--- src/rtl/frac_clken_pkg.sv ---
// frac_clken_pkg: shared widths, the config record and helper functions for
// the fractional clock-enable generator.
package frac_clken_pkg;

  // Default accumulator / MULT / DIV width.
  localparam int unsigned W_DEFAULT = 16;
  // Largest supported channel count.
  localparam int unsigned NCH_MAX   = 16;
  // The pending-config record is sized for the default width; W must not exceed it.
  localparam int unsigned CFG_W     = W_DEFAULT;

  // Ceiling log2, 0 for n<=1.
  function automatic int unsigned clog2(input int unsigned n);
    int unsigned r;
    r = 0;
    for (int i = 0; i < 32; i++) begin
      if ((64'd1 << i) < 64'(n)) r = 32'(i + 1);
    end
    return r;
  endfunction

  // Channel-select width; never zero so a single-channel build still has a port.
  function automatic int unsigned chan_w(input int unsigned nch);
    return (clog2(nch) == 0) ? 1 : clog2(nch);
  endfunction

  localparam int unsigned CHAN_W = clog2(NCH_MAX);

  // One configuration request as held in the pending slot.
  typedef struct packed {
    logic [CHAN_W-1:0] chan;
    logic [CFG_W-1:0]  mult;
    logic [CFG_W-1:0]  div;
  } cfg_t;

  // A request is usable only with a non-zero DIV, MULT<=DIV and an existing channel.
  function automatic logic cfg_is_valid(input logic [CFG_W-1:0] mult,
                                        input logic [CFG_W-1:0] div,
                                        input int unsigned      chan,
                                        input int unsigned      nch);
    return (div != '0) && (mult <= div) && (chan < nch);
  endfunction

endpackage

--- src/rtl/frac_clken_chan.sv ---
// frac_clken_chan: one phase-accumulator channel producing registered
// one-cycle enable pulses at average rate MULT/DIV of the clock.
// Optional feature macro: FRAC_CLKEN_TOGGLE_EN adds the o_tgl square-wave output.
module frac_clken_chan
  import frac_clken_pkg::*;
#(
  parameter int unsigned W          = W_DEFAULT,
  parameter int unsigned RESET_MULT = 1,
  parameter int unsigned RESET_DIV  = 4
) (
  input  logic         clk,
  input  logic         rst_n,
  input  logic         i_apply,
  input  logic [W-1:0] i_mult,
  input  logic [W-1:0] i_div,
  output logic         o_ce,
  output logic         o_wrap_c,
  output logic         o_mult_zero_c
`ifdef FRAC_CLKEN_TOGGLE_EN
  ,
  output logic         o_tgl
`endif
);

  logic [W-1:0] r_acc;
  logic [W-1:0] r_mult;
  logic [W-1:0] r_div;
  logic         r_ce;
  logic [W:0]   w_sum;
  logic         w_wrap;

  // One extra bit keeps acc+mult exact; acc<div and mult<=div bound it below 2*div.
  assign w_sum         = {1'b0, r_acc} + {1'b0, r_mult};
  assign w_wrap        = (r_mult != '0) && (w_sum >= {1'b0, r_div});
  assign o_wrap_c      = w_wrap;
  assign o_mult_zero_c = (r_mult == '0);
  assign o_ce          = r_ce;

  // Accumulator step; an apply reloads MULT/DIV and restarts the phase after the old wrap.
  always_ff @(posedge clk) begin
    if (!rst_n) begin
      r_acc  <= '0;
      r_mult <= W'(RESET_MULT);
      r_div  <= W'(RESET_DIV);
      r_ce   <= 1'b0;
    end else begin
      r_ce <= w_wrap;
      if (i_apply) begin
        r_acc  <= '0;
        r_mult <= i_mult;
        r_div  <= i_div;
      end else if (r_mult != '0) begin
        r_acc <= w_wrap ? W'(w_sum - {1'b0, r_div}) : W'(w_sum);
      end
    end
  end

`ifdef FRAC_CLKEN_TOGGLE_EN
  logic r_tgl;

  assign o_tgl = r_tgl;

  // Half-rate square wave: flips on each enable pulse, restarts low on a config apply.
  always_ff @(posedge clk) begin
    if (!rst_n) begin
      r_tgl <= 1'b0;
    end else if (i_apply) begin
      r_tgl <= 1'b0;
    end else if (w_wrap) begin
      r_tgl <= ~r_tgl;
    end
  end
`endif

endmodule

--- src/rtl/frac_clken_gen.sv ---
// frac_clken_gen: multi-channel fractional clock-enable generator with a
// single-slot runtime reconfiguration port; new MULT/DIV land at a channel wrap.
// Optional feature macro: FRAC_CLKEN_TOGGLE_EN adds clk_tgl[NCH-1:0].
module frac_clken_gen
  import frac_clken_pkg::*;
#(
  parameter int unsigned NCH        = 4,
  parameter int unsigned W          = W_DEFAULT,
  parameter int unsigned RESET_MULT = 1,
  parameter int unsigned RESET_DIV  = 4
) (
  input  logic                   clkin,
  input  logic                   rst_n,
  input  logic                   cfg_valid,
  output logic                   cfg_ready,
  input  logic [chan_w(NCH)-1:0] cfg_chan,
  input  logic [W-1:0]           cfg_mult,
  input  logic [W-1:0]           cfg_div,
  output logic                   cfg_err,
  output logic                   cfg_pending,
  output logic [NCH-1:0]         ce
`ifdef FRAC_CLKEN_TOGGLE_EN
  ,
  output logic [NCH-1:0]         clk_tgl
`endif
);

  cfg_t           r_slot;
  logic           r_pend;
  logic           r_ready;
  logic           r_err;

  cfg_t           w_req;
  logic           w_req_ok;
  logic           w_xfer;
  logic           w_hit;
  logic [NCH-1:0] w_wrap;
  logic [NCH-1:0] w_mult_zero;
  logic [NCH-1:0] w_apply;

  assign cfg_ready   = r_ready;
  assign cfg_err     = r_err;
  assign cfg_pending = r_pend;

  // Incoming request as a record, and its validity.
  assign w_req    = '{chan: CHAN_W'(cfg_chan), mult: CFG_W'(cfg_mult), div: CFG_W'(cfg_div)};
  assign w_req_ok = cfg_is_valid(CFG_W'(cfg_mult), CFG_W'(cfg_div), 32'(cfg_chan), NCH);
  assign w_xfer   = cfg_valid && r_ready;
  assign w_hit    = |w_apply;

  // Pending slot and handshake: apply frees the slot, a transfer fills it or flags an error.
  always_ff @(posedge clkin) begin
    if (!rst_n) begin
      r_slot  <= '0;
      r_pend  <= 1'b0;
      r_ready <= 1'b1;
      r_err   <= 1'b0;
    end else begin
      r_err <= 1'b0;
      if (w_hit) begin
        r_pend  <= 1'b0;
        r_ready <= 1'b1;
      end else if (w_xfer) begin
        if (w_req_ok) begin
          r_slot  <= w_req;
          r_pend  <= 1'b1;
          r_ready <= 1'b0;
        end else begin
          r_err <= 1'b1;
        end
      end
    end
  end

  // Channel array; the pending config targets exactly one channel.
  for (genvar g = 0; g < NCH; g++) begin : g_chan
    // Apply at the target's wrap, or at once if the target is disabled.
    assign w_apply[g] = r_pend && (r_slot.chan == CHAN_W'(g)) &&
                        (w_wrap[g] || w_mult_zero[g]);

    frac_clken_chan #(
      .W          (W),
      .RESET_MULT (RESET_MULT),
      .RESET_DIV  (RESET_DIV)
    ) u_chan (
      .clk           (clkin),
      .rst_n         (rst_n),
      .i_apply       (w_apply[g]),
      .i_mult        (W'(r_slot.mult)),
      .i_div         (W'(r_slot.div)),
      .o_ce          (ce[g]),
      .o_wrap_c      (w_wrap[g]),
      .o_mult_zero_c (w_mult_zero[g])
`ifdef FRAC_CLKEN_TOGGLE_EN
      ,
      .o_tgl         (clk_tgl[g])
`endif
    );
  end

endmodule

--- config.mk ---
export PLATFORM = ihp-sg13g2
export DESIGN_NAME = frac_clken_gen
export DESIGN_NICKNAME = d
export VERILOG_FILES = /design/src/rtl/frac_clken_pkg.sv /design/src/rtl/frac_clken_chan.sv /design/src/rtl/frac_clken_gen.sv
export SDC_FILE = /design/constraint.sdc
export NUM_CORES = 1
export LEC_CHECK = 0
export BUFFER_PORTS_ARGS = -buffer_cell sg13g2_buf_4
export CAP_MARGIN = 20
export CORE_MARGIN = 20
export CORE_UTILIZATION = 40
export CTS_CLUSTER_DIAMETER = 150
export DETAILED_ROUTE_END_ITERATION = 12
export MAX_ROUTING_LAYER = Metal4
export PLACE_DENSITY = 0.58
export RECOVER_POWER = 50
export SLEW_MARGIN = 20
export SYNTH_ARGS = -nofsm -noshare
export SYNTH_HDL_FRONTEND = slang
export SYNTH_SLANG_ARGS = --single-unit
--- constraint.sdc ---
create_clock -name clkin -period 2.95 [get_ports clkin]
set_input_delay 0.295 -clock clkin [delete_from_list [all_inputs] [get_ports clkin]]
set_output_delay 0.295 -clock clkin [all_outputs]
set_load 0.02 [all_outputs]
Word-level counts from Yosys, hierarchy flattened. Index checks and enable logic that the tools add are counted.

Bits in latches: 0. Bits in read-only memories: 0. Output and inout bits: 7. Input port bits: 37. Register bits: 233. Memories kept: 0. RAM bits: 0.

Muxes and demuxes: 5. $add $sub $neg: 8. Shifts and indexed selects: 0. Divide/modulo/power cells: 0. Bitwise logic cells: 3. Multiply operators: 0. $lt $le $gt $ge: 5. Equality and inequality tests: 3. Reduce and logical (&&, ||, !) cells: 37.

Operator list (count): $reduce_bool 16->1 (5); $add 16x16->17 (4); $ge 17x16->1 (4); $logic_not 16->1 (4); $mux 16 (4); $sub 16x16->16 (4); $le 16x16->1 (1); $logic_and 1x1->1 (14); $reduce_or 2->1 (4); $reduce_or 6->1 (1); $reduce_or 5->1 (1); $eq 2x2->1 const B (2); $logic_not 4->1 (1); $logic_or 1x1->1 (4); $reduce_or 4->1 (1); $not 1->1 (3); $reduce_and 3->1 (1); $eq 2x1->1 const B (1); $reduce_and 2->1 (1); $mux 1 (1).

Depth between registers and ports, before layout.
Depth in word-level cells: 8. Gate-level depth with buffers: 27. Gate-level depth less buffers: 16.

Cells and area by module. Synthesis repeated with hierarchy kept, for this count alone.

Cell total of the unflattened synthesis: 2380. Area, all modules: 33912.0 sq um.

By module, submodules not included: frac_clken_chan (seq. area each 2400.5 sq um, cells each 535, times used 4, area an instance 7411.6 sq um); frac_clken_gen (seq. area each 1812.6 sq um, cells each 240, times used 1, area an instance 4265.6 sq um).

Worst setup path before layout. No wires, ideal clock.

Path type: reg2reg. From: reg g_chan[1].u_chan.r_mult[0]. To: reg r_slot[13] (netlist name). Slack: 0.115 ns. Stages on the path, launching flop included: 28. Period minus slack after synthesis: 2.835 ns. Arrival time: 2.707 ns. Required time: 2.822 ns. Cell sequence: dfrbpq_1 > buf_8 > a22oi_1 > o21ai_1 > buf_4 > a221oi_1 > a22oi_1 > buf_1 > o21ai_1 > buf_4 > and3_1 > or2_1 > buf_2 > a221oi_1 > and3_1 > buf_1 > o21ai_1 > nand4_1 > nand3_1 > buf_2 > a21oi_2 > buf_4 > nor4_2 > buf_8 > buf_16 > buf_16 > nand2_2 > a21oi_2.

Word-level cells in the longest chain between the ends: 8. Elaborated cells on any way between the ends: 10. Classes of those cells: add/sub (1); order compare (1); bitwise (1); reduce/logical (7).

Ends and longest elaborated chain: from (decl) (line frac_clken_chan.sv:26) `logic [W-1:0] r_mult;`; from (signal assigned) (line frac_clken_chan.sv:43) `r_mult <= W'(RESET_MULT);`; from (signal assigned) (line frac_clken_chan.sv:50) `r_mult <= i_mult;`; $add 16x16->17 (line frac_clken_chan.sv:33) `assign w_sum = {1'b0, r_acc} + {1'b0, r_mult};`; $ge 17x16->1 (line frac_clken_chan.sv:34) `assign w_wrap = (r_mult != '0) && (w_sum >= {1'b0, r_div});`; $logic_and 1x1->1 (line frac_clken_chan.sv:34); $logic_or 1x1->1 * (line frac_clken_gen.sv:79) `(w_wrap[g] || w_mult_zero[g]);`; $logic_and 1x1->1 * (line frac_clken_gen.sv:78) `assign w_apply[g] = r_pend && (r_slot.chan == CHAN_W'(g)) &&`; $reduce_or 4->1 * (line frac_clken_gen.sv:49) `assign w_hit = |w_apply;`; $not 1->1 (no source line) *; $reduce_and 3->1 (no source line) *; to (signal assigned) (line frac_clken_gen.sv:65) `r_slot <= w_req;`; to (decl) (line frac_clken_gen.sv:28) `cfg_t r_slot;`.

Every way passes the cells marked *; elsewhere a longest branch is shown, timed or not. A chain may end at the register's enable or synchronous reset.

Final worst setup path.
From: reg g_chan[3].u_chan.r_mult[1]. To: reg r_slot[29] (netlist name).

Word-level cells in the longest chain between the ends: 8. Elaborated cells on any way between the ends: 10. Classes of those cells: add/sub (1); order compare (1); bitwise (1); reduce/logical (7).

Ends and longest elaborated chain (line): from (decl) (frac_clken_chan.sv:26); from (signal assigned) (frac_clken_chan.sv:43); from (signal assigned) (frac_clken_chan.sv:50); $add 16x16->17 (frac_clken_chan.sv:33); $ge 17x16->1 (frac_clken_chan.sv:34); $logic_and 1x1->1 (frac_clken_chan.sv:34); $logic_or 1x1->1 * (frac_clken_gen.sv:79); $logic_and 1x1->1 * (frac_clken_gen.sv:78); $reduce_or 4->1 * (frac_clken_gen.sv:49); $not 1->1 (no source line) *; $reduce_and 3->1 (no source line) *.

Marked as above.

==> flow_summary.yaml <==
critical_path:
  crit_end: "r_slot[29]"
  crit_path_start_kind: "register"
  r2r_setup_slack_ps: -160
  required_ps: 3090
  critPathSlowestCell: "or4_1"
  crit_start: "g_chan[3].u_chan.r_mult[1]"
  ff2ff_path_depth: 22
  crit_path_max_fanout: 8
  cp_common_cell: "a21oi_2"
  worstReg2RegEnd: "r_slot[29]"
  max_stage_delay_ps: 260
  crit_cells: 22
  cp.arrival_ps: 3250
  critPathKind: "reg -> reg"
  cp_num_buf_inv: 6
  crit_chain: "a22oi_1, or4_1, buf_2, a221oi_1, nor3_2, xnor2_1, buf_1, xnor2_1, or2_1, a21oi_2, or4_1, a21oi_2, nand4_1, buf_4, and4_1, or2_1, nor4_2, buf_8, buf_16, buf_16, nand2b_1, a21oi_2"
  critPathTopFamily: "simple AND/OR/NAND/NOR gates"
  rr_startpoint: "g_chan[3].u_chan.r_mult[1]"
  cp-end-kind: "register"
place:
  placed_area_um2: 38400
  dp_hpwl_um: 63300
  io_buffers: 43
  place_congestion: 0.614
  pre_cts_ws_ps: -236
cells_and_area:
  final_core_utilization_pct: 52.1
  diodes: 0
  layout-drive-gt1-share_pct: 16.8
  fin_nets: 3359
  fill_cells: 5035
  area_delta_synth_final_pct: 27.1
  stdcell_area_um2: 45000
power_and_ir_drop:
  finalPower_mw: 13.7
  leakagePower_nw: 2880
  vdd.ir_drop.worst_uv: 7990
  power.density_nw_per_um2: 304
global_route:
  grt_pass1_wl_um: 124000
  antenna_found_initial: 0
  grt_util_metal3_pct: 14.2
  metal4_usage_pct: 0.164
  grt_busiest_layer: "Metal2"
  grt-ovfl-total: 0
  grt_pass1_vias: 18600
  grt_max_degree: 9
  grt.total_usage_pct: 12.6
  use_metal2_pct: 23.0
floorplanning:
  die-area_um2: 114000
  die_w_um: 338
  start_util_pct: 40.9
  die_h_um: 338
  pin_count: 44
  rows: 77
  core_area_um2: 86500
  n_tap_cell: 0
clock_network:
  cts_root_buffer: "buf_16"
  clk_latency_ps: 270
  cts_buffers: 39
  clkTransAtPathRegs_ps: 30
  cts_tree: "built"
  cts.htree.levels: 3
  ctsHoldBuffers: 0
  cts_max_path_buffers: 3
  clkSinkCount: 233
sta:
  relSlewSlack_pct: 81.4
  worst_slack_ps: -159
  maxSlewViolCount: 0
  fin_crit_ps: 3110
  fin_skew_ps: 6.00
  setup_viol: 127
  fanout_violations: 0
  fmax_ghz: 0.322
  hold_viol: 0
  rsz0062_at_grt: "yes"
  period_share_pct: 105
  tightestPinTransition_ps: 465
yosys:
  synth_flop_cell: "dfrbpq_1"
  yosys-top-cells-count: "284 x a21oi_1, 268 x nand2_1, 260 x buf_1"
  yosysWarnings: 1
  synth_area_um2: 35400
  yosysMostFrequentCell: "a21oi_1"
  netlist_top_cells_area: "dfrbpq_1 32%, a21oi_1 7.3%, xnor2_1 6.3%"
  syn_area_per_cell_um2: 13.0
  ys_types: 36
  yosys.area.top_type: "dfrbpq_1"
  synthCells: 2728
  synth-seq-area-share_pct: 32.2
  ys_ff_latch: 233
  synth_top_area_share_pct: 32.2
drt:
  wl_um: 83900
  drc: 0
  avgViaCountPerCell: 5.89
  drt_iter0_drc: 1205
  drtPass1Iterations: 5
  wire_per_inst_um: 25.2
  vias: 19600
  ant_nets: 0
status:
  violations: "setup timing"
  status: "finished with violations"
min_path:
  worstHoldPathType: "in -> reg"
job:
  max_cap_violations: 0
tightest hold or removal path, cell delays in order:
cell and delay, ps:
buf_4 60, nand2_2 30, a21oi_2 50
what timing repair did:
item                                    CTS  global route
pin swaps                                49           247
endpoints found under the setup margin  208           230
setup buffers                            59           114
gates resized for setup                  79           414
gates cloned                              0             0
layout make-up:
cell class                      instances  area [um2]  share of cell area, %
Multi-Input combinational cell       2024       21200                   47.0
Sequential cell                       233       11500                   25.4
Timing Repair Buffer                  710        8370                   18.6
Clock buffer                           42        1880                   4.18
Tie cell                              233        1690                   3.76
Inverter                               81         441                  0.979
Clock inverter                          2        14.5                 0.0322
metrics by stage:
step,setup TNS [ps],instances,hold WS [ps]
3_5_place_dp,-18090,3117,301
2_1_floorplan,0,2960,282
4_1_cts,-5240,3217,161
6_report,-6660,3325,209
3_3_place_gp,-5060,3117,297
5_1_grt,-52950,3325,169
state kept, by name (all words and copies together) (netlist names):
| name | cells |
|---|---|
| cfg_pending | 1 |
| g_chan.u_chan.o_ce | 4 |
| g_chan.u_chan.r_div | 64 |
| g_chan.u_chan.r_acc | 64 |
| cfg_ready | 1 |
| cfg_err | 1 |
| r_slot | 34 |
| g_chan.u_chan.r_mult | 64 |
per-layer routing:
metal   wire length (um)  vias up  part of all wire [%]
Metal5                 0        -                     0
Metal4              3200        0                   3.8
Metal3             34900      506                    42
Metal2             45800     8934                    55
Metal1                 -    10100                     -
cell families (layout without fill, tap and decap cells):
group	count (synthesis)	count (layout)	synth area share [%]
and+or+nand+nor	1193	1193	29.7
DFF	233	233	32.2
AOI/OAI and AO/OA	603	603	17.3
other	1	233	0.0205
buffers and inverters	470	835	11.2
xor gates and xnor gates	210	210	8.61
muxes	18	18	0.923
report_power, final:
group          switching [mW]  total [mW]  internal, mW
combinational            2.67        5.42          2.75
sequential              0.324        5.13          4.81
clock                    1.08        3.13          2.05
cell usage in the layout, fill, tap and decap left out, types with 53 or more instances in the layout:
cell,instances
nor2_1,192
xnor2_1,153
tiehi,233
nand2_2,76
inv_1,81
dfrbpq_1,212
o21ai_1,159
buf_1,504
nor3_1,53
nand2_1,213
a21oi_1,186
buf_8,66
nand3_1,56
and2_1,61
xor2_1,57
buf_16,86
a21oi_2,123
nand2b_1,219
worst min path at each step:
stage                                from                         end  slack, ps  cells past startpoint
3_5_place_dp   g_chan[0].u_chan.r_acc[14]  g_chan[0].u_chan.r_acc[14]        300                      2
4_1_cts                      cfg_mult[11]                  r_slot[27]        160                      3
5_1_grt                       cfg_mult[9]                  r_slot[25]        170                      3
2_1_floorplan  g_chan[1].u_chan.r_div[10]  g_chan[1].u_chan.r_div[10]        280                      2
6_report                     cfg_mult[11]                  r_slot[27]        210                      3
3_3_place_gp    g_chan[2].u_chan.r_div[3]   g_chan[2].u_chan.r_div[3]        300                      2
Power figures use the tool's default switching activity.
